This design was run with a modified .lib file in place of the original IHP SG13G2 PDK's. Gate delays, capacitances and power were changed (see the excerpt below), so these are not the results of the original IHP SG13G2. The PDK's .lef, .gds and wire RC files are unchanged.

--- config.mk ---
export PLATFORM = ihp-sg13g2
export DESIGN_NAME = reg_bridge
export DESIGN_NICKNAME = d
export VERILOG_FILES = /design/src/rtl/reg_bridge.sv
export SDC_FILE = /design/constraint.sdc
export NUM_CORES = 1
export LEC_CHECK = 0
export ABC_AREA = 1
export BUFFER_PORTS_ARGS = -buffer_cell sg13g2_buf_4
export CORE_ASPECT_RATIO = 1.25
export CORE_MARGIN = 20
export CORE_UTILIZATION = 53
export CTS_CLUSTER_DIAMETER = 40
export DETAILED_ROUTE_END_ITERATION = 10
export LIB_FILES = /design/modified/sg13g2_stdcell_typ_1p20V_25C.lib
export PLACE_DENSITY = 0.76
export SYNTH_ARGS = -nofsm -noshare
export SYNTH_HDL_FRONTEND = slang
export SYNTH_SLANG_ARGS = --single-unit
export TNS_END_PERCENT = 10
--- constraint.sdc ---
create_clock -name ipClk -period 5.2 [get_ports ipClk]
set_clock_uncertainty 0.15 [all_clocks]
set_input_delay 0.26 -clock ipClk [delete_from_list [all_inputs] [get_ports ipClk]]
set_output_delay 0.26 -clock ipClk [all_outputs]
set_load 0.02 [all_outputs]
--- src/rtl/reg_bridge.sv ---
// reg_bridge: byte-stream packet bridge to a register port.
// Decodes write/read/burst-read commands and answers on the Tx stream.
package reg_bridge_pkg;
  typedef struct packed {
    logic        Valid;
    logic        SoP;
    logic [15:0] Length;
    logic [7:0]  Destination;
    logic [7:0]  Source;
    logic [7:0]  Data;
  } UART_PACKET;
endpackage

module reg_bridge
  import reg_bridge_pkg::*;
#(
  parameter int DATA_BYTES = 4,
  parameter int ADDR_W     = 8,
  parameter int MAX_BURST  = 16,
  parameter int WR_ACK     = 1
) (
  input  logic                    ipClk,
  input  logic                    ipReset,
  input  UART_PACKET              ipRxPkt,
  output UART_PACKET              opTxPkt,
  input  logic                    ipTxReady,
  output logic [ADDR_W-1:0]       opAddress,
  output logic [8*DATA_BYTES-1:0] opWrData,
  output logic                    opWrEnable,
  input  logic [8*DATA_BYTES-1:0] ipRdData
);

  localparam int DW = 8 * DATA_BYTES;
  localparam int IW = 4;

  typedef enum logic [2:0] {
    IDLE, WR_DATA, RD_WAIT, RD_SEND, STATUS, DISCARD
  } state_t;

  state_t            state, stateN;
  UART_PACKET        txN;
  logic [ADDR_W-1:0] opAddressN;
  logic [DW-1:0]     opWrDataN;
  logic              opWrEnableN;
  logic [DW-1:0]     wordBuf, wordBufN, wordTmp;
  logic [DW-1:0]     rdWord, rdWordN;
  logic [IW-1:0]     byteIdx, byteIdxN;
  logic [15:0]       remain, remainN;
  logic [15:0]       rspLen, rspLenN;
  logic [7:0]        wordsLeft, wordsLeftN;
  logic [7:0]        burstCnt;
  logic [7:0]        status, statusN;
  logic [7:0]        rspDest, rspDestN;
  logic [7:0]        rspSrc, rspSrcN;
  logic              cntPend, cntPendN;
  logic              txFirst, txFirstN;
  logic              rxByte, rxSop;

  // next-state and datapath: state-specific work, then new-packet decode overrides
  always_comb begin
    stateN      = state;
    txN         = opTxPkt;
    opAddressN  = opWrEnable ? opAddress + 1'b1 : opAddress;
    opWrDataN   = opWrData;
    opWrEnableN = 1'b0;
    wordBufN    = wordBuf;
    wordTmp     = wordBuf;
    rdWordN     = rdWord;
    byteIdxN    = byteIdx;
    remainN     = remain;
    rspLenN     = rspLen;
    wordsLeftN  = wordsLeft;
    burstCnt    = 8'd1;
    statusN     = status;
    rspDestN    = rspDest;
    rspSrcN     = rspSrc;
    cntPendN    = cntPend;
    txFirstN    = txFirst;
    rxByte      = ipRxPkt.Valid && !ipRxPkt.SoP;
    rxSop       = ipRxPkt.Valid && ipRxPkt.SoP;

    unique case (state)
      IDLE: begin
        if (cntPend && rxByte) begin
          if (ipRxPkt.Data == 8'd0)
            burstCnt = 8'd1;
          else if (ipRxPkt.Data > 8'(MAX_BURST))
            burstCnt = 8'(MAX_BURST);
          else
            burstCnt = ipRxPkt.Data;
          wordsLeftN = burstCnt;
          rspLenN    = 16'(burstCnt) * 16'(DATA_BYTES);
          cntPendN   = 1'b0;
          stateN     = RD_WAIT;
        end
      end
      WR_DATA: begin
        if (rxByte) begin
          wordTmp[8*byteIdx +: 8] = ipRxPkt.Data;
          wordBufN = wordTmp;
          remainN  = remain - 16'd1;
          if (byteIdx == IW'(DATA_BYTES - 1)) begin
            opWrDataN   = wordTmp;
            opWrEnableN = 1'b1;
            byteIdxN    = '0;
          end else begin
            byteIdxN = byteIdx + 1'b1;
          end
          if (remain == 16'd1) begin
            statusN = (byteIdx == IW'(DATA_BYTES - 1))
                      ? 8'h00 : 8'h01;
            stateN  = (WR_ACK != 0) ? STATUS : IDLE;
          end
        end
      end
      DISCARD: begin
        if (rxByte) begin
          remainN = remain - 16'd1;
          if (remain == 16'd1)
            stateN = STATUS;
        end
      end
      RD_WAIT: stateN = RD_SEND;
      RD_SEND: begin
        if (!opTxPkt.Valid) begin
          txN.Valid       = 1'b1;
          txN.SoP         = txFirst;
          txN.Length      = rspLen;
          txN.Destination = rspDest;
          txN.Source      = rspSrc;
          txN.Data        = ipRdData[7:0];
          rdWordN         = ipRdData;
          byteIdxN        = IW'(1);
        end else if (ipTxReady) begin
          txFirstN = 1'b0;
          if (byteIdx == IW'(DATA_BYTES)) begin
            txN.Valid  = 1'b0;
            opAddressN = opAddress + 1'b1;
            wordsLeftN = wordsLeft - 8'd1;
            stateN = (wordsLeft == 8'd1) ? IDLE : RD_WAIT;
          end else begin
            txN.SoP  = 1'b0;
            txN.Data = rdWord[8*byteIdx +: 8];
            byteIdxN = byteIdx + 1'b1;
          end
        end
      end
      STATUS: begin
        if (!opTxPkt.Valid) begin
          txN.Valid       = 1'b1;
          txN.SoP         = 1'b1;
          txN.Length      = 16'd1;
          txN.Destination = rspDest;
          txN.Source      = rspSrc;
          txN.Data        = status;
        end else if (ipTxReady) begin
          txN.Valid = 1'b0;
          stateN    = IDLE;
        end
      end
      default: stateN = IDLE;
    endcase

    if (rxSop && (state == IDLE || state == WR_DATA ||
                  state == DISCARD)) begin
      cntPendN    = 1'b0;
      byteIdxN    = '0;
      wordBufN    = '0;
      opWrEnableN = 1'b0;
      rspDestN    = ipRxPkt.Source;
      rspSrcN     = ipRxPkt.Destination;
      txFirstN    = 1'b1;
      remainN     = ipRxPkt.Length - 16'd1;
      if (ipRxPkt.Length == 16'd0) begin
        stateN = IDLE;
      end else begin
        case (ipRxPkt.Destination)
          8'h00: begin
            opAddressN = ipRxPkt.Data[ADDR_W-1:0];
            wordsLeftN = 8'd1;
            rspLenN    = 16'(DATA_BYTES);
            stateN     = RD_WAIT;
          end
          8'h01: begin
            opAddressN = ipRxPkt.Data[ADDR_W-1:0];
            statusN    = 8'h00;
            if (ipRxPkt.Length == 16'd1)
              stateN = (WR_ACK != 0) ? STATUS : IDLE;
            else
              stateN = WR_DATA;
          end
          8'h02: begin
            opAddressN = ipRxPkt.Data[ADDR_W-1:0];
            if (ipRxPkt.Length >= 16'd2) begin
              cntPendN = 1'b1;
              stateN   = IDLE;
            end else begin
              wordsLeftN = 8'd1;
              rspLenN    = 16'(DATA_BYTES);
              stateN     = RD_WAIT;
            end
          end
          default: begin
            statusN = 8'h02;
            stateN  = (ipRxPkt.Length == 16'd1) ? STATUS : DISCARD;
          end
        endcase
      end
    end
  end

  // state and datapath registers with synchronous reset
  always_ff @(posedge ipClk) begin
    if (ipReset) begin
      state      <= IDLE;
      opTxPkt    <= '0;
      opAddress  <= '0;
      opWrData   <= '0;
      opWrEnable <= 1'b0;
      wordBuf    <= '0;
      rdWord     <= '0;
      byteIdx    <= '0;
      remain     <= '0;
      rspLen     <= '0;
      wordsLeft  <= '0;
      status     <= '0;
      rspDest    <= '0;
      rspSrc     <= '0;
      cntPend    <= 1'b0;
      txFirst    <= 1'b0;
    end else begin
      state      <= stateN;
      opTxPkt    <= txN;
      opAddress  <= opAddressN;
      opWrData   <= opWrDataN;
      opWrEnable <= opWrEnableN;
      wordBuf    <= wordBufN;
      rdWord     <= rdWordN;
      byteIdx    <= byteIdxN;
      remain     <= remainN;
      rspLen     <= rspLenN;
      wordsLeft  <= wordsLeftN;
      status     <= statusN;
      rspDest    <= rspDestN;
      rspSrc     <= rspSrcN;
      cntPend    <= cntPendN;
      txFirst    <= txFirstN;
    end
  end

endmodule

--- ihp-sg13g2_excerpts/config.mk ---
# From ihp-sg13g2/config.mk (excerpt)
# The design's config.mk overrides what is set with ?=.
export DONT_USE_CELLS += \
sg13g2_lgcp_1 \
sg13g2_sighold \
sg13g2_slgcp_1 \
sg13g2_dfrbp_2
export IO_PLACER_V ?= Metal2
export IO_PLACER_H ?= Metal3
export MIN_ROUTING_LAYER    ?= Metal2
export MAX_ROUTING_LAYER    ?= Metal5
--- ihp-sg13g2_excerpts/tech.lef ---
# From ihp-sg13g2/lef/sg13g2_tech.lef (excerpt)
LAYER Metal1
  TYPE ROUTING ;
  DIRECTION HORIZONTAL ;
  PITCH 0.42 ;
  WIDTH 0.16 ;
END Metal1
LAYER Metal2
  TYPE ROUTING ;
  DIRECTION VERTICAL ;
  PITCH 0.48 ;
  WIDTH 0.20 ;
END Metal2
LAYER Metal3
  TYPE ROUTING ;
  DIRECTION HORIZONTAL ;
  PITCH 0.42 ;
  WIDTH 0.20 ;
END Metal3
LAYER Metal4
  TYPE ROUTING ;
  DIRECTION VERTICAL ;
  PITCH 0.48 ;
  WIDTH 0.20 ;
END Metal4
LAYER Metal5
  TYPE ROUTING ;
  DIRECTION HORIZONTAL ;
  PITCH 0.42 ;
  WIDTH 0.20 ;
END Metal5
# From ihp-sg13g2/lef/sg13g2_stdcell.lef (excerpt)
SITE CoreSite
  CLASS CORE ;
  SIZE 0.48 BY 3.78 ;
END CoreSite
--- ihp-sg13g2_excerpts/setRC.tcl ---
# From ihp-sg13g2/setRC.tcl (excerpt)
# kohm/um and pF/um, for estimates until the routed wires are extracted.
set_layer_rc -layer Metal2 -resistance 2.53519E-03 -capacitance 1.69121E-04
set_layer_rc -layer Metal3 -resistance 1.54329E-03 -capacitance 1.82832E-04
set_layer_rc -layer Metal4 -resistance 6.31424E-04 -capacitance 1.66454E-04
set_layer_rc -layer Metal5 -resistance 6.84051E-04 -capacitance 8.57431E-05
set_wire_rc -signal -resistance 2.07259E-03 -capacitance 1.73072E-04
set_wire_rc -clock -resistance 2.48603E-03 -capacitance 1.44812E-04
--- ihp-sg13g2_excerpts/modified/cells.lib ---
/* modified .lib (not the original values) */
/* An excerpt, not the whole library; the values are the modified ones that the flow read. Cells:
   for some kinds of gate, the type with the most total area after synthesis of the first run. Some
   cells of the worst setup path after layout of the first run are included. Some of that path's
   arcs have their delay table, with only the index points near the path's slews and loads. The
   other tables are samples, cut to their first index points. Everything else is left out. */
/* /design/modified/sg13g2_stdcell_typ_1p20V_25C.lib (modified) */
library (sg13g2_stdcell_typ_1p20V_25C) {
  delay_model : table_lookup;
  capacitive_load_unit (1,pf);
  leakage_power_unit : "1pW";
  time_unit : "1ns";
  voltage_unit : "1V";
  nom_voltage : 1.2;
  power_lut_template (POWER_7x7ds1) {
    variable_1 : input_transition_time;
    variable_2 : total_output_net_capacitance;
  }
  lu_table_template (TIMING_DELAY_7x7ds1) {
    variable_1 : input_net_transition;
    variable_2 : total_output_net_capacitance;
  }
  power_lut_template (passive_POWER_7x1ds1) {
    variable_1 : input_transition_time;
  }
  cell (sg13g2_a21oi_1) {
    area : 9.072;
    cell_leakage_power : 97.3055;
    pin (Y) {
      direction : "output";
      function : "!((A1*A2)+B1)";
      timing () {
        related_pin : "A1";
        timing_sense : negative_unate;
        timing_type : combinational;
        cell_rise (TIMING_DELAY_7x7ds1) {
          index_1 ("0.0186, 0.0966, 0.174");
          index_2 ("0.001, 0.0234, 0.039");
          values ( \
            "0.0483175, 0.184064, 0.276798", \
            "0.0748272, 0.217497, 0.310668", \
            "0.0893387, 0.245606, 0.339962" \
          );
        }
      }
      internal_power () {
        related_pin : "B1";
        rise_power (POWER_7x7ds1) {
          index_1 ("0.0186, 0.0966, 0.174");
          index_2 ("0.001, 0.0234");
          values ( \
            "0.00233707, 0.00280336", \
            "0.00227512, 0.00254401", \
            "0.0024356, 0.00246423" \
          );
        }
      }
    }
    pin (A1) {
      direction : "input";
      capacitance : 0.00262211;
    }
    pin (A2) {
      direction : "input";
      capacitance : 0.00265306;
    }
    pin (B1) {
      direction : "input";
      capacitance : 0.00250411;
    }
  }
  cell (sg13g2_and3_1) {
    area : 12.7008;
    cell_leakage_power : 140.796;
    pin (X) {
      direction : "output";
      function : "(A*B*C)";
      timing () {
        related_pin : "A";
        timing_sense : positive_unate;
        timing_type : combinational;
        cell_rise (TIMING_DELAY_7x7ds1) {
          index_1 ("0.0186, 0.0966, 0.174");
          index_2 ("0.001, 0.0234, 0.039");
          values ( \
            "0.0791124, 0.145647, 0.184334", \
            "0.107096, 0.17408, 0.213021", \
            "0.127467, 0.195802, 0.234762" \
          );
        }
      }
    }
    pin (A) {
      direction : "input";
      capacitance : 0.00210465;
    }
    pin (B) {
      direction : "input";
      capacitance : 0.00208696;
    }
    pin (C) {
      direction : "input";
      capacitance : 0.00209366;
    }
  }
  cell (sg13g2_buf_1) {
    area : 7.2576;
    pin (X) {
      direction : "output";
      function : "A";
      timing () {
        related_pin : "A";
        timing_sense : positive_unate;
        timing_type : combinational;
        cell_fall (TIMING_DELAY_7x7ds1) {
          index_1 ("0.0186, 0.0966, 0.174");
          index_2 ("0.0234, 0.039, 0.0648");
          values ( \
            "0.142416, 0.188462, 0.264222", \
            "0.18762, 0.233752, 0.309573", \
            "0.215772, 0.262049, 0.338072" \
          );
        }
      }
    }
    pin (A) {
      direction : "input";
      capacitance : 0.00215022;
    }
  }
  cell (sg13g2_buf_2) {
    area : 9.072;
    cell_leakage_power : 165.206;
    pin (X) {
      direction : "output";
      function : "A";
    }
    pin (A) {
      direction : "input";
      capacitance : 0.0024883;
    }
  }
  cell (sg13g2_dfrbpq_1) {
    area : 48.9888;
    cell_leakage_power : 878.088;
    pin (Q) {
      direction : "output";
      function : "IQ";
      timing () {
        related_pin : "CLK";
        timing_sense : non_unate;
        timing_type : rising_edge;
        cell_fall (TIMING_DELAY_7x7ds1) {
          index_1 ("0.0186, 0.0966");
          index_2 ("0.0234, 0.039");
          values ( \
            "0.299039, 0.348535", \
            "0.353, 0.402692" \
          );
        }
      }
    }
    pin (CLK) {
      direction : "input";
      capacitance : 0.0025758;
      internal_power () {
        rise_power (passive_POWER_7x1ds1) {
          index_1 ("0.0186, 0.0966");
          values ( \
            "0.0148027, 0.0142851" \
          );
        }
      }
    }
    pin (D) {
      direction : "input";
      capacitance : 0.00132025;
    }
    pin (RESET_B) {
      direction : "input";
      capacitance : 0.00473059;
    }
    ff (IQ,IQN) {
      clear : "RESET_B'";
      clocked_on : "CLK";
      next_state : "D";
    }
  }
  cell (sg13g2_inv_1) {
    area : 5.4432;
    cell_leakage_power : 109.626;
    pin (Y) {
      direction : "output";
      function : "!(A)";
    }
    pin (A) {
      direction : "input";
      capacitance : 0.00217926;
    }
  }
  cell (sg13g2_inv_16) {
    area : 34.4736;
    pin (Y) {
      direction : "output";
      function : "!(A)";
      timing () {
        related_pin : "A";
        timing_sense : negative_unate;
        timing_type : combinational;
        cell_fall (TIMING_DELAY_7x7ds1) {
          index_1 ("0.174, 0.3294, 0.6408");
          index_2 ("0.001, 0.3744");
          values ( \
            "0.0597636, 0.217315", \
            "0.0738781, 0.288771", \
            "0.0928551, 0.394027" \
          );
        }
      }
    }
    pin (A) {
      direction : "input";
      capacitance : 0.0330909;
    }
  }
  cell (sg13g2_nand2_1) {
    area : 7.2576;
    cell_leakage_power : 147.867;
    pin (Y) {
      direction : "output";
      function : "!(A*B)";
    }
    pin (A) {
      direction : "input";
      capacitance : 0.00259734;
    }
    pin (B) {
      direction : "input";
      capacitance : 0.00268031;
    }
  }
  cell (sg13g2_nand2b_2) {
    area : 14.5152;
    pin (Y) {
      direction : "output";
      function : "!(!A_N*B)";
      timing () {
        related_pin : "A_N";
        timing_sense : positive_unate;
        timing_type : combinational;
        cell_fall (TIMING_DELAY_7x7ds1) {
          index_1 ("0.0186, 0.0966, 0.174");
          index_2 ("0.001, 0.0468");
          values ( \
            "0.0842136, 0.188233", \
            "0.122387, 0.226631", \
            "0.148539, 0.254066" \
          );
        }
      }
    }
    pin (A_N) {
      direction : "input";
      capacitance : 0.00197971;
    }
    pin (B) {
      direction : "input";
      capacitance : 0.00505409;
    }
  }
  cell (sg13g2_nor2_1) {
    area : 7.2576;
    cell_leakage_power : 85.4112;
    pin (Y) {
      direction : "output";
      function : "!(A+B)";
    }
    pin (A) {
      direction : "input";
      capacitance : 0.00240214;
    }
    pin (B) {
      direction : "input";
      capacitance : 0.00230606;
    }
  }
  cell (sg13g2_nor2_2) {
    area : 10.8864;
    pin (Y) {
      direction : "output";
      function : "!(A+B)";
      timing () {
        related_pin : "B";
        timing_sense : negative_unate;
        timing_type : combinational;
        cell_rise (TIMING_DELAY_7x7ds1) {
          index_1 ("0.0186, 0.0966, 0.174");
          index_2 ("0.0234, 0.039, 0.0648");
          values ( \
            "0.121167, 0.176869, 0.268108", \
            "0.162555, 0.219508, 0.311387", \
            "0.197168, 0.259159, 0.353567" \
          );
        }
      }
    }
    pin (A) {
      direction : "input";
      capacitance : 0.00458462;
    }
    pin (B) {
      direction : "input";
      capacitance : 0.00442741;
    }
  }
  cell (sg13g2_o21ai_1) {
    area : 9.072;
    cell_leakage_power : 106.378;
    pin (Y) {
      direction : "output";
      function : "!((A1+A2)*B1)";
      timing () {
        related_pin : "A1";
        timing_sense : negative_unate;
        timing_type : combinational;
        cell_rise (TIMING_DELAY_7x7ds1) {
          index_1 ("0.0186, 0.0966, 0.174");
          index_2 ("0.001, 0.0234");
          values ( \
            "0.108283, 0.362276", \
            "0.154464, 0.414772", \
            "0.184492, 0.459699" \
          );
        }
      }
      internal_power () {
        related_pin : "B1";
        rise_power (POWER_7x7ds1) {
          index_1 ("0.0186, 0.0966, 0.174");
          index_2 ("0.001, 0.0234, 0.039");
          values ( \
            "0.00165709, 0.00215961, 0.00215215", \
            "0.00150703, 0.00192866, 0.00196679", \
            "0.00165211, 0.00178712, 0.00192054" \
          );
        }
      }
    }
    pin (A1) {
      direction : "input";
      capacitance : 0.0030344;
    }
    pin (A2) {
      direction : "input";
      capacitance : 0.00300654;
    }
    pin (B1) {
      direction : "input";
      capacitance : 0.00288867;
    }
  }
  cell (sg13g2_or2_1) {
    area : 9.072;
    cell_leakage_power : 175.789;
    pin (X) {
      direction : "output";
      function : "(A+B)";
      timing () {
        related_pin : "A";
        timing_sense : positive_unate;
        timing_type : combinational;
        cell_rise (TIMING_DELAY_7x7ds1) {
          index_1 ("0.0186, 0.0966, 0.174");
          index_2 ("0.001, 0.0234");
          values ( \
            "0.0597487, 0.129681", \
            "0.0991422, 0.16963", \
            "0.124547, 0.195956" \
          );
        }
      }
    }
    pin (A) {
      direction : "input";
      capacitance : 0.00274031;
    }
    pin (B) {
      direction : "input";
      capacitance : 0.0025498;
    }
  }
  cell (sg13g2_tiehi) {
    area : 7.2576;
    cell_leakage_power : 56.9048;
    pin (L_HI) {
      direction : "output";
      function : "1";
    }
  }
  cell (sg13g2_xnor2_1) {
    area : 14.5152;
    cell_leakage_power : 171.395;
    pin (Y) {
      direction : "output";
      function : "!(A^B)";
      timing () {
        related_pin : "A";
        timing_sense : non_unate;
        timing_type : combinational;
        cell_rise (TIMING_DELAY_7x7ds1) {
          index_1 ("0.0186, 0.0966, 0.174");
          index_2 ("0.001, 0.0234, 0.039");
          values ( \
            "0.0864898, 0.2964, 0.439392", \
            "0.130281, 0.347547, 0.491118", \
            "0.157485, 0.391724, 0.536534" \
          );
        }
      }
    }
    pin (A) {
      direction : "input";
      capacitance : 0.00550935;
    }
    pin (B) {
      direction : "input";
      capacitance : 0.00498654;
    }
  }
}
(results with the modified .lib)
Word level (Yosys, flattened, before mapping)
Cells that the tools add are included.
{"block": "word_totals", "reg_bits": 220, "latchBits": 0, "ram_bits": 0, "romBits": 0, "in_bits": 77, "output_inout_bits": 83, "word_cells": 176, "mem_count": 0}
{"block": "classes", "add_sub_neg": 6, "multipliers": 0, "div": 0, "magnitude_cmp": 2, "n_eq_ne": 25, "n_shift": 3, "n_mux": 81, "bitwise": 3, "n_reduce_logical": 35}
{"cell": "2-to-1 mux 8 bit", "n": 25}
{"cell": "2-to-1 mux 16 bit", "n": 8}
{"cell": "case mux 42 bit (2 select lines)", "n": 1}
{"cell": "case mux 8 bit (2 select lines)", "n": 3}
{"cell": "2-to-1 mux 41 bit", "n": 1}
{"cell": "negator 7 -> 34 bit", "n": 1}
{"cell": "variable shift 8 x 34 -> 32 bit (first input constant)", "n": 1}
{"cell": "variable part select 8 x 34 -> 32 bit", "n": 1}
{"cell": "2-to-1 mux 3 bit", "n": 11}
{"cell": "bitwise mux 32 bit", "n": 1}
{"cell": "== test 16 x 1 -> 1 bit (second input constant)", "n": 2}
{"cell": "2-to-1 mux 32 bit", "n": 1}
{"cell": "case mux 16 bit (2 select lines)", "n": 1}
{"cell": "variable part select 32 x 8 -> 8 bit", "n": 1}
{"cell": "subtractor 16 x 1 -> 16 bit (second input constant)", "n": 2}
{"cell": "inequality test 3 bit (second input constant)", "n": 7}
{"cell": "2-to-1 mux 4 bit", "n": 5}
{"cell": "nonzero test 2 bit", "n": 9}
{"cell": "2-to-1 mux 1 bit", "n": 17}
{"cell": "== test 8 x 1 -> 1 bit (second input constant)", "n": 2}
{"cell": "greater-or-equal comparator 16 x 2 -> 1 bit (second input constant)", "n": 1}
{"cell": "logical NOT 16 bit", "n": 1}
{"cell": "logical NOT 8 bit", "n": 2}
{"cell": "case mux 3 bit (5 select lines)", "n": 1}
{"cell": "28 further kinds", "n": 50}

Depth between registers and ports, before layout
Gate-level depths: netlist of the first run.
{"block": "depth", "word_depth": 9, "ltp_mapped": 14, "ltp_nobuf": 11}

Least setup slack after synthesis of the first run
Ideal clock, no wire load.
{"block": "synth_timing", "path_type": "reg-to-reg", "from": "register state[1]", "to": "register opWrData[20]", "arrival_ns": 1.430, "setup_slack_ns": 3.442, "path_stages_with_launch": 14, "path_buffers": 4, "period_less_slack_ns": 1.758, "path_cell_list": "dfrbpq_1 inv_8 nand2_2 nand2b_2 buf_8 nor2_2 buf_8 inv_8 nor2_2 buf_8 inv_16 buf_16 o21ai_1 inv_2"}
{"block": "synth_via", "elab_chain_cells": 2}
{"element": "from (decl)", "line": "40", "source": "state_t state, stateN;"}
{"element": "from (signal assigned)", "line": "232", "source": "state <= stateN;"}
{"element": "== test 3 x 1 -> 1 bit", "line": "82", "source": "unique case (state)"}
{"element": "AND reduction 3 bit (no line)"}
{"element": "to (signal assigned)", "line": "235", "source": "opWrData <= opWrDataN;"}
{"element": "to (decl)", "line": "28", "source": "output logic [8*DATA_BYTES-1:0] opWrData,"}
Every way passes these cells.
A chain may end at the register's enable or synchronous reset.

Worst setup path in the final report of the first run
{"block": "layout_timing", "from": "register state[1]", "to": "register opWrData[12]"}
Same word-level chain as after synthesis.

Cells and area after synthesis of the first run, for the excerpt's cell types
{"lib_cell": "dfrbpq_1", "n": 212, "area_um2": 10385.6}
{"lib_cell": "a21oi_1", "n": 189, "area_um2": 1714.6}
{"lib_cell": "o21ai_1", "n": 159, "area_um2": 1442.4}
{"lib_cell": "nand2_1", "n": 179, "area_um2": 1299.1}
{"lib_cell": "inv_1", "n": 191, "area_um2": 1039.7}
{"lib_cell": "nor2_1", "n": 88, "area_um2": 638.7}
{"lib_cell": "buf_2", "n": 26, "area_um2": 235.9}
{"lib_cell": "buf_1", "n": 29, "area_um2": 210.5}
{"lib_cell": "and3_1", "n": 12, "area_um2": 152.4}
{"lib_cell": "nor2_2", "n": 10, "area_um2": 108.9}
{"lib_cell": "xnor2_1", "n": 3, "area_um2": 43.5}
{"lib_cell": "inv_16", "n": 1, "area_um2": 34.5}
{"lib_cell": "nand2b_2", "n": 2, "area_um2": 29.0}
{"lib_cell": "or2_1", "n": 1, "area_um2": 9.1}
{"lib_cell": "tiehi", "n": 1, "area_um2": 7.3}
{"lib_cell": "other types (24)", "n": 227, "area_um2": 2615.4}
{"lib_cell": "total", "n": 1330, "area_um2": 19966.5}

Worst setup path after layout of the first run, arc by arc
Extracted parasitics: loads include the wires, and delays are computed at the effective capacitance, not at the whole load.
{"block": "layout_launch", "path_type": "reg-to-reg", "launch_clk_at_ns": 0.4092}
{"lib_cell": "dfrbpq_1", "arc": "CLK to Q", "edge_in_out": "rise to fall", "input_wire_delay_ns": 0.0000, "input_transition_ns": 0.0319, "fanout": 4, "load_cap_pF": 0.0323, "cell_delay_ns": 0.3362, "out_arrival_ns": 0.7454}
{"lib_cell": "inv_8", "arc": "A to Y", "edge_in_out": "fall to rise", "input_wire_delay_ns": 0.0003, "input_transition_ns": 0.1491, "fanout": 4, "load_cap_pF": 0.0177, "cell_delay_ns": 0.0628, "out_arrival_ns": 0.8085}
{"lib_cell": "nand2_2", "arc": "A to Y", "edge_in_out": "rise to fall", "input_wire_delay_ns": 0.0002, "input_transition_ns": 0.0518, "fanout": 3, "load_cap_pF": 0.0158, "cell_delay_ns": 0.0719, "out_arrival_ns": 0.8806}
{"lib_cell": "nand2b_2", "arc": "A_N to Y", "edge_in_out": "fall to fall", "input_wire_delay_ns": 0.0002, "input_transition_ns": 0.0707, "fanout": 8, "load_cap_pF": 0.0311, "cell_delay_ns": 0.1778, "out_arrival_ns": 1.0586}
{"lib_cell": "nor2_2", "arc": "B to Y", "edge_in_out": "fall to rise", "input_wire_delay_ns": 0.0003, "input_transition_ns": 0.1155, "fanout": 4, "load_cap_pF": 0.0323, "cell_delay_ns": 0.2036, "out_arrival_ns": 1.2625}
{"lib_cell": "inv_8", "arc": "A to Y", "edge_in_out": "rise to fall", "input_wire_delay_ns": 0.0008, "input_transition_ns": 0.1880, "fanout": 6, "load_cap_pF": 0.0329, "cell_delay_ns": 0.0833, "out_arrival_ns": 1.3465}
{"lib_cell": "nor2_2", "arc": "B to Y", "edge_in_out": "fall to rise", "input_wire_delay_ns": 0.0003, "input_transition_ns": 0.0598, "fanout": 6, "load_cap_pF": 0.0534, "cell_delay_ns": 0.2498, "out_arrival_ns": 1.5967}
{"lib_cell": "inv_16", "arc": "A to Y", "edge_in_out": "rise to fall", "input_wire_delay_ns": 0.0009, "input_transition_ns": 0.2840, "fanout": 4, "load_cap_pF": 0.0153, "cell_delay_ns": 0.0773, "out_arrival_ns": 1.6749}
{"lib_cell": "buf_1", "arc": "A to X", "edge_in_out": "fall to fall", "input_wire_delay_ns": 0.0001, "input_transition_ns": 0.0615, "fanout": 8, "load_cap_pF": 0.0390, "cell_delay_ns": 0.2128, "out_arrival_ns": 1.8878}
{"lib_cell": "buf_1", "arc": "A to X", "edge_in_out": "fall to fall", "input_wire_delay_ns": 0.0010, "input_transition_ns": 0.1660, "fanout": 7, "load_cap_pF": 0.0318, "cell_delay_ns": 0.2376, "out_arrival_ns": 2.1264}
{"lib_cell": "buf_1", "arc": "A to X", "edge_in_out": "fall to fall", "input_wire_delay_ns": 0.0004, "input_transition_ns": 0.1388, "fanout": 8, "load_cap_pF": 0.0369, "cell_delay_ns": 0.2425, "out_arrival_ns": 2.3693}
{"lib_cell": "o21ai_1", "arc": "A1 to Y", "edge_in_out": "fall to rise", "input_wire_delay_ns": 0.0007, "input_transition_ns": 0.1585, "fanout": 1, "load_cap_pF": 0.0042, "cell_delay_ns": 0.2175, "out_arrival_ns": 2.5874}
{"lib_cell": "inv_1", "arc": "A to Y", "edge_in_out": "rise to fall", "input_wire_delay_ns": 0.0000, "input_transition_ns": 0.1681, "fanout": 1, "load_cap_pF": 0.0022, "cell_delay_ns": 0.0768, "out_arrival_ns": 2.6643}
{"block": "layout_path_end", "arrival_ns": 2.6643, "required_ns": 5.2865, "setup_slack_ns": 2.6222}

(results with the modified .lib)
==> impl_metrics.py, run 1 <==
metrics = {
    "outcome": {
        "status": "complete, no violations",
    },
    "cells_and_area": {
        "postLayoutCoreUtil": 0.726,
        "nets": 1879,
        "layout_common_cells": "dfrbpq_1 (212), tiehi (212), inv_1 (191)",
        "n_antenna_cell": 0,
        "fillCellCount": 1665,
        "multiInputGateArea_um2": 7340,
        "final-seq-area_um2": 10400,
        "area_delta_synth_final_pct": 33.4,
        "drive_gt1_frac": 0.157,
    },
    "global_routing": {
        "grt_start_max_net_pins": 9,
        "grt_pass1_vias": 10100,
        "grt_first_pass_wirelength_mm": 66.7,
        "grt_antenna_before_repair": 0,
        "track_usage": 0.104,
        "overflow": 0,
    },
    "yosys": {
        "synth-seq-cells": 212,
        "ys_seq_area_frac": 0.520,
        "yosysWarnings": 1,
        "synth_flop_cell": "dfrbpq_1",
        "syn_area_per_cell_um2": 15.0,
        "ys_types": 39,
        "syn_area_um2": 20000,
        "yosysTopAreaCellShare": 0.520,
        "yosysTopAreaCell": "dfrbpq_1",
        "yosys-top-cells-area": "dfrbpq_1 (52%), a21oi_1 (8.6%), o21ai_1 (7.2%), nand2_1 (6.5%), inv_1 (5.2%)",
        "synthCells": 1330,
    },
    "worst_setup_path": {
        "critPathMaxFanout": 8,
        "cpMostUsedCell": "buf_1",
        "criticalPathCategory": "flop to flop",
        "rrSetupSlack_ns": 2.62,
        "reg2regPathDepth": 12,
        "arrival_ns": 2.66,
        "start_kind": "flop",
        "required_ns": 5.29,
        "slowest_stage": "dfrbpq_1",
        "cp.buffers_inverters": 7,
        "crit_path_end_kind": "flop",
        "worst-path-stages": 12,
        "crit_family": "buffers and inverters",
        "path_cells": "inv_8 -> nand2_2 -> nand2b_2 -> nor2_2 -> inv_8 -> nor2_2 -> inv_16 -> buf_1 -> buf_1 -> buf_1 -> o21ai_1 -> inv_1",
        "max_stage_delay_ns": 0.34,
    },
    "floorplanning": {
        "dieArea_um2": 54900,
        "die_x_um": 214,
        "nWellTaps": 0,
        "rows": 56,
        "die_height_um": 257,
        "ios": 160,
        "core-area_um2": 36700,
        "start_util": 0.544,
    },
    "timing": {
        "rsz0062_at_grt": "no",
        "min_period_over_period": 0.496,
        "setup_viol": 0,
        "drv_fanout": 0,
        "tightest_slew_ns": 0.994,
        "slew_headroom": 0.603,
        "period_minus_slack_ns": 2.58,
        "finalHoldViolCount": 0,
        "max_clock_freq_mhz": 388,
        "drv_slew": 0,
        "tns_ns": 0,
    },
    "pwr": {
        "p_per_area_nw_per_um2": 247,
        "leakage_uw": 0.897,
        "ir_drop_mv": 2.75,
    },
    "min_path": {
        "worst_hold_path_type": "input port to flop",
        "worstHoldPathCells": 5,
    },
    "routing": {
        "via_count": 9944,
        "wl_per_cell_um": 23.2,
        "wl_metal3_mm": 17.6,
        "metal2_length_mm": 23.2,
        "drtAntennaViolNets": 0,
        "drt-pass1-iter-count": 4,
        "routed_via_density": 5.43,
        "drc": 0,
        "first_iter_violations": 570,
        "wl_metal4_mm": 1.66,
        "wl_mm": 42.5,
        "highest_layer": "Metal5",
    },
    "clock_network": {
        "cts_buffers": 47,
        "cts_tree": "done",
        "htreeDepth": 3,
        "cts_buffer_depth": 3,
        "clk_latency_ns": 0.42,
        "cts.sinks": 212,
        "clock-root-buffer": "buf_8",
        "clk_pin_slew_worst_paths_ns": 0.03,
    },
    "place": {
        "gp_congestion": 0.529,
        "io_buffer_count": 159,
        "hpwl_mm": 33.0,
    },
    "flow_run": {
        "maxCapViolCount": 0,
    },
}
final timing paths:
path	start	end
hold reg to reg	rspLen[15]	rspLen[15]
hold / removal	ipRxPkt[29]	remain[5]
setup / recovery	state[1]	opWrData[12]
setup reg to reg	state[1]	opWrData[12]
area by class of cell:
class | count | share of cell area
Sequential cell | 212 | 0.390
Multi-Input combinational cell | 828 | 0.276
Timing Repair Buffer | 293 | 0.139
Clock buffer | 67 | 0.0879
Tie cell | 212 | 0.0578
Inverter | 208 | 0.0462
Clock inverter | 11 | 0.00354
synthesized netlist by cell type, types with 6 or more instances:
master      n
nor3_1     20
o21ai_1   159
inv_1     191
nor2_1     88
nand2_2     6
buf_2      26
nor2_2     10
nand3_1    53
a21oi_1   189
buf_1      29
a22oi_1    26
buf_8       6
buf_4      16
and3_1     12
dfrbpq_1  212
nand4_1    12
nand2_1   179
a21o_1      6
inv_2       9
nand2b_1   19
a21oi_2    10
nor2b_1    12
timing repair:
item | in CTS | in global routing
hold buffers | 46 | 1
setup buffers | 0 | 0
resized for setup | 0 | 0
endpoints found under the hold margin | 48 | 1
logic make-up after synthesis:
logic type | synth area share
other | 0.000363
AO/OA/AOI/OAI | 0.184
AND/OR/NAND/NOR | 0.181
buffers and inverters | 0.112
XOR/XNOR | 0.00291
flip-flops | 0.520
stage by stage:
| step | setup slack (ns) | cell area (µm²) | total power, µW | hold slack [ns] | instances |
|---|---|---|---|---|---|
| 2_1_floorplan | 3.44 | 21500 | 3870 | 0.190 | 1541 |
| 3_3_place_gp | 2.75 | 23400 | 4130 | 0.204 | 1706 |
| 3_5_place_dp | 2.67 | 23400 | 4150 | 0.208 | 1706 |
| 4_1_cts | 2.66 | 26600 | 6590 | 0.000191 | 1830 |
| 5_1_grt | 2.41 | 26600 | 6770 | 0.00914 | 1831 |
| 6_report | 2.62 | 26600 | 6590 | 0.0289 | 1831 |
metal layers:
| metal | up-vias | track usage |
|---|---|---|
| Metal5 | - | 0 |
| Metal1 | 5276 | - |
| Metal4 | 2 | 0.00566 |
| Metal3 | 225 | 0.148 |
| Metal2 | 4441 | 0.276 |
state kept, by name, summed over array words and instances, names as in the netlist:
register,flops
opWrEnable,1
rspDest,8
rspLen,16
byteIdx,4
opWrData,32
wordsLeft,8
remain,16
cntPend,1
opTxPkt,42
wordBuf,24
state,3
opAddress,8
txFirst,1
status,8
rdWord,32
rspSrc,8
worst min-delay path, delay by kind of cell:
kind / cells / cell delay, ns
buf+inv: 1 / 0.08
simple gates: 3 / 0.15
compound gates: 1 / 0.06
power breakdown:
part           switching, µW  internal (µW)
clock                    559           1870
combinational            463            338
sequential              73.0           3290
total                   1090           5490
Power figures use the tool's default switching activity.
==> run 2: changes to the inputs <==
- clock period: 5.2 -> 2.4 ns (I/O delays scaled with it)
(results with the modified .lib)
==> run 2 against run 1 <==
Net effect: total power grew 120%; global-route usage grew 0.31 points; die area is the same; sequential share of layout area shrank 1.0 points; first-iteration DRC count grew 15%; flip-flop and latch count is the same; sequential power grew 120%; hold slack gained 0.0035 ns; core utilization grew 1.9 points; via count grew 2.0%; critical path type is now input port to flop.
==> impl_metrics.py, run 2 (synthesized netlist as in run 1, its figures left out) <==
metrics = {
    "outcome": {
        "status": "complete, no violations",
    },
    "routing": {
        "drc": 0,
        "routed_via_density": 5.40,
        "drt-pass1-iter-count": 5,
        "first_iter_violations": 655,
        "wl_mm": 44.0,
        "drtAntennaViolNets": 0,
        "via_count": 10100,
        "wl_per_cell_um": 23.4,
    },
    "timing": {
        "min_period_over_period": 0.939,
        "finalHoldViolCount": 0,
        "fin_ws_ns": 0.145,
        "setup_viol": 0,
        "tightest_slew_ns": 0.434,
        "rsz0062_at_grt": "no",
        "slew_headroom": 0.827,
        "holdWs_ns": 0.0323,
        "drv_slew": 0,
        "drv_fanout": 0,
        "tns_ns": 0,
        "max_clock_freq_mhz": 443,
        "period_minus_slack_ns": 2.25,
    },
    "worst_setup_path": {
        "crit_path_end_kind": "flop",
        "startpoint": "ipRxPkt[32]",
        "slowest_stage": "dlygate4sd3_1",
        "critPathMaxFanout": 4,
        "arrival_ns": 2.34,
        "crit_family": "buffers and inverters",
        "cp.buffers_inverters": 6,
        "path_cells": "dlygate4sd3_1 -> buf_4 -> inv_1 -> nand3_1 -> inv_1 -> nand3b_1 -> nand2_1 -> dlygate4sd3_1 -> a21o_1 -> dlygate4sd3_1 -> a21oi_1",
        "worst-path-stages": 11,
        "cpMostUsedCell": "dlygate4sd3_1",
        "start_kind": "input port",
        "max_stage_delay_ns": 0.50,
        "reg2regPathDepth": 10,
        "reg2reg_from": "state[2]",
        "required_ns": 2.49,
        "criticalPathCategory": "input port to flop",
    },
    "floorplanning": {
        "die_x_um": 214,
        "die_height_um": 257,
        "dieArea_um2": 54900,
        "rows": 56,
        "ios": 160,
        "nWellTaps": 0,
        "core-area_um2": 36700,
        "start_util": 0.544,
    },
    "cells_and_area": {
        "largest-register": "opTxPkt",
        "fillCellCount": 1612,
        "area_delta_synth_final_pct": 37.0,
        "final_cells": 1878,
        "largest_reg_flops": 42,
        "n_antenna_cell": 0,
        "layout_common_cells": "dfrbpq_1 (212), tiehi (212), inv_1 (191)",
        "fin_area_um2": 27400,
        "drive_gt1_frac": 0.158,
        "reg_top3": "opTxPkt (42), opWrData (32), rdWord (32)",
        "nets": 1929,
    },
    "clock_network": {
        "post-cts-setup-buffers": 0,
        "cts_buffer_depth": 3,
        "cts.sinks": 212,
        "clk_latency_ns": 0.42,
        "clk_pin_slew_worst_paths_ns": 0.03,
        "clock-root-buffer": "buf_8",
        "cts_tree": "done",
        "htreeDepth": 3,
        "cts_buffers": 45,
    },
    "pwr": {
        "switching_power_uw": 2400,
        "p_per_area_nw_per_um2": 522,
        "p_comb_frac": 0.129,
        "sequentialPowerShare": 0.510,
        "leakage_uw": 0.872,
        "clkPwrFrac": 0.361,
        "p_int_uw": 11900,
        "p_sw_frac": 0.168,
        "ir_drop_mv": 6.39,
    },
    "min_path": {
        "worstHoldPathCells": 6,
        "hold_start": "ipRxPkt[40]",
        "worst_hold_path_type": "input port to flop",
    },
    "global_routing": {
        "grt_first_pass_wirelength_mm": 68.9,
        "overflow": 0,
        "track_usage": 0.107,
        "grt_antenna_before_repair": 0,
        "grt_start_max_net_pins": 9,
        "grt_pass1_vias": 10300,
    },
    "place": {
        "gp_congestion": 0.527,
        "hpwl_mm": 33.2,
        "dp_slack_ns": 0.152,
        "io_buffer_count": 159,
        "dpl_cell_area_um2": 23600,
        "dp.cells": 1724,
    },
    "flow_run": {
        "maxCapViolCount": 0,
    },
}
[run 2: worst register-to-register path, stage by stage (launching register included)]
cell,delay [ns]
dfrbpq_1,0.31
inv_4,0.07
nor2_1,0.06
nor4_2,0.25
inv_2,0.11
buf_2,0.18
nor2_1,0.16
nand2_1,0.11
nand3_1,0.06
a21oi_1,0.06
dlygate4sd3_1,0.50
[run 2: worst paths after layout]
check | endpoint | slack (ns)
max reg2reg | status[1] | 0.20
min | remain[2] | 0.03
max | remain[13] | 0.15
min reg2reg | rspLen[1] | 0.21
[run 2: area by class of cell]
cell class,count,area [µm²],share of cell area
Clock buffer,62,2280,0.0834
Multi-Input combinational cell,828,7340,0.268
Timing Repair Buffer,345,4480,0.164
Inverter,208,1230,0.0450
Clock inverter,11,98.0,0.00358
Sequential cell,212,10400,0.380
Tie cell,212,1540,0.0562
[run 2: power groups by stage]
stage | Clock, µW | Combinational, µW | Sequential (µW)
2_1_floorplan | 0 | 1000 | 7380
3_3_place_gp | 0 | 1640 | 7340
3_5_place_dp | 0 | 1680 | 7350
4_1_cts | 5170 | 1810 | 7280
5_1_grt | 5320 | 2030 | 7310
6_report | 5160 | 1830 | 7280
[run 2: metrics by stage]
step                total power [µW]   util
finish                         14300  0.746
global placement                8970  0.645
global route                   14700  0.746
CTS                            14300  0.746
floorplan                       8370      -
detailed placement              9020  0.645
[run 2: routing by layer]
layer / part of all wire / global-route usage / wire, µm
Metal4: 0.038 / 0.00283 / 1680
Metal2: 0.55 / 0.286 / 24400
Metal3: 0.41 / 0.154 / 17900
Metal5: 0.000023 / 0 / 1
[run 2: repair_timing]
action / in CTS / in global routing
endpoints found under the setup margin: 0 / 2
resized for setup: 0 / 3
endpoints found under the hold margin: 97 / 0
hold buffers: 81 / 0
==> run 3: changes to the inputs <==
- CORE_MARGIN: 20 -> 35
- CORE_UTILIZATION: 53 -> 52
- PLACE_DENSITY: 0.76 -> 0.78
- clock period: 2.4 -> 2 ns (I/O delays scaled with it)
(results with the modified .lib)
==> run 3 against run 2 <==
Net effect: design area grew 0.88%; flip-flop and latch count stayed put; routed wire length is 7.5% higher; clock-buffer cell count rose by 1; non-clock buffer count grew 22; register-to-register slack worse by 0.11 ns; first-iteration DRC count shrank 11%; cell count increased by 1.2%; critical endpoint is now opWrData[4]; largest power group unchanged; global-route usage shrank 2.0 points; total power increased by 21%; critical path depth rose by 1; sequential share of layout area shrank 0.31 points.
==> impl_metrics.py, run 3 (synthesized netlist as in run 1, its figures left out) <==
metrics = {
    "timing": {
        "drv_fanout": 0,
        "finalHoldViolCount": 0,
        "setup_viol": 0,
        "min_period_over_period": 0.969,
        "rsz0062_at_grt": "yes",
        "drv_slew": 0,
        "tightest_slew_ns": 0.339,
        "period_minus_slack_ns": 1.94,
        "slew_headroom": 0.865,
        "max_clock_freq_mhz": 516,
        "holdWs_ns": 0.0296,
    },
    "clock_network": {
        "htreeDepth": 3,
        "cts_tree": "done",
        "cts_buffers": 47,
        "clk_latency_ns": 0.41,
        "clock-root-buffer": "buf_8",
        "cts_buffer_depth": 3,
        "cts.sinks": 212,
        "clk_pin_slew_worst_paths_ns": 0.03,
    },
    "pwr": {
        "switching_power_uw": 2910,
        "p_int_uw": 14400,
        "p_per_area_nw_per_um2": 627,
        "total_power_uw": 17300,
        "leakage_uw": 0.929,
        "ir_drop_mv": 13.1,
        "p_comb_frac": 0.132,
        "clkPwrFrac": 0.364,
        "p_sw_frac": 0.168,
        "sequentialPowerShare": 0.505,
    },
    "cells_and_area": {
        "n_antenna_cell": 0,
        "nets": 1953,
        "drive_gt1_frac": 0.174,
        "largest_reg_flops": 42,
        "fillCellCount": 1643,
        "area_delta_synth_final_pct": 38.2,
        "reg_top3": "opTxPkt (42), opWrData (32), rdWord (32)",
        "layout_common_cells": "tiehi (212), dfrbpq_1 (208), inv_1 (191)",
        "largest-register": "opTxPkt",
        "final_common_cell": "tiehi",
    },
    "worst_setup_path": {
        "criticalPathCategory": "input port to flop",
        "arrival_ns": 2.01,
        "crit_path_end_kind": "flop",
        "crit_family": "buffers and inverters",
        "cp.buffers_inverters": 6,
        "start_kind": "input port",
        "max_stage_delay_ns": 0.49,
        "critPathMaxFanout": 8,
        "cpMostUsedCell": "nor2_2",
        "required_ns": 2.07,
        "slowest_stage": "dlygate4sd3_1",
        "path_cells": "dlygate4sd3_1 -> buf_4 -> inv_4 -> nor2_2 -> nand2b_2 -> nor2_2 -> inv_8 -> nor2_2 -> buf_8 -> buf_1 -> o21ai_1 -> a21oi_1",
    },
    "global_routing": {
        "grt_antenna_before_repair": 0,
        "grt_pass1_vias": 10600,
        "grt_start_max_net_pins": 9,
        "overflow": 0,
        "grt_first_pass_wirelength_mm": 73.3,
        "track_usage": 0.0869,
    },
    "place": {
        "gp_congestion": 0.541,
        "hpwl_mm": 36.0,
        "io_buffer_count": 159,
    },
    "floorplanning": {
        "die_x_um": 245,
        "dieArea_um2": 70900,
        "start_util": 0.529,
        "ios": 160,
        "rows": 57,
        "core-area_um2": 37700,
        "nWellTaps": 0,
        "die_height_um": 289,
    },
    "flow_run": {
        "maxCapViolCount": 0,
    },
    "routing": {
        "via_count": 10500,
        "drtAntennaViolNets": 0,
        "first_iter_violations": 583,
        "wl_mm": 47.3,
        "wl_per_cell_um": 24.9,
        "drt-pass1-iter-count": 5,
        "drc": 0,
        "routed_via_density": 5.53,
    },
    "outcome": {
        "status": "complete, no violations",
    },
    "min_path": {
        "worst_hold_path_type": "input port to flop",
    },
}
run 3: through the flow:
stage / setup slack [ns] / std cells / utilization / TNS (ns) / cell area (µm²)
after floorplan: 0.242 / 1541 / - / 0 / 21500
after global placement: 0.133 / 1748 / 0.632 / 0 / 23900
after detailed placement: -0.118 / 1749 / 0.632 / -0.608 / 23900
after CTS: 0.00132 / 1896 / 0.728 / 0 / 27500
after global routing: -0.0850 / 1900 / 0.731 / -0.622 / 27600
final: 0.0616 / 1900 / 0.731 / 0 / 27600
run 3: path summary, 6_finish.rpt:
| check | startpoint | endpoint | slack, ns | cells past startpoint |
|---|---|---|---|---|
| hold reg to reg | rspLen[14] | rspLen[14] | 0.22 | 1 |
| setup / recovery | ipRxPkt[41] | opWrData[4] | 0.06 | 12 |
| setup reg to reg | byteIdx[0] | opWrData[20] | 0.09 | 11 |
| hold / removal | ipRxPkt[40] | rspSrc[1] | 0.03 | 6 |
run 3: cell type report:
type                       count  area [µm²]  share of cell area
tie                          212        1540              0.0558
timing repair buffer         367        4660               0.169
clock buffer                  63        2320              0.0841
sequential                   212       10400               0.377
clock inverter                10        94.3             0.00342
inverter                     208        1230              0.0446
multi-input combinational    828        7360               0.267
run 3: tightest hold or removal path, cell delays in order:
cell	delay, ns
buf_4	0.08
inv_1	0.05
nor4_2	0.06
buf_2	0.12
nand3_1	0.05
o21ai_1	0.07
run 3: per-layer routing:
metal | up-vias | wire length (µm) | share of wire | GRT usage
Metal3 | 377 | 18900 | 0.40 | 0.125
Metal1 | 5406 | - | - | -
Metal4 | 4 | 2980 | 0.063 | 0.00676
Metal5 | - | 22 | 0.00047 | 0
Metal2 | 4712 | 25300 | 0.54 | 0.227
run 3: power groups by stage:
stage | logic, µW | registers [µW] | clock network (µW)
after floorplan | 1200 | 8850 | 0
after global placement | 2040 | 8790 | 0
after detailed placement | 2090 | 8800 | 0
after CTS | 2230 | 8730 | 6320
after global routing | 2530 | 8770 | 6500
final | 2280 | 8730 | 6290
run 3: repair_timing:
| item | in CTS | in global routing |
|---|---|---|
| setup endpoints to repair | 7 | 107 |
| hold endpoints to repair | 109 | 0 |
| pin swaps | 0 | 7 |
| setup buffers | 0 | 4 |
| resized for setup | 2 | 21 |
| hold buffers | 74 | 0 |
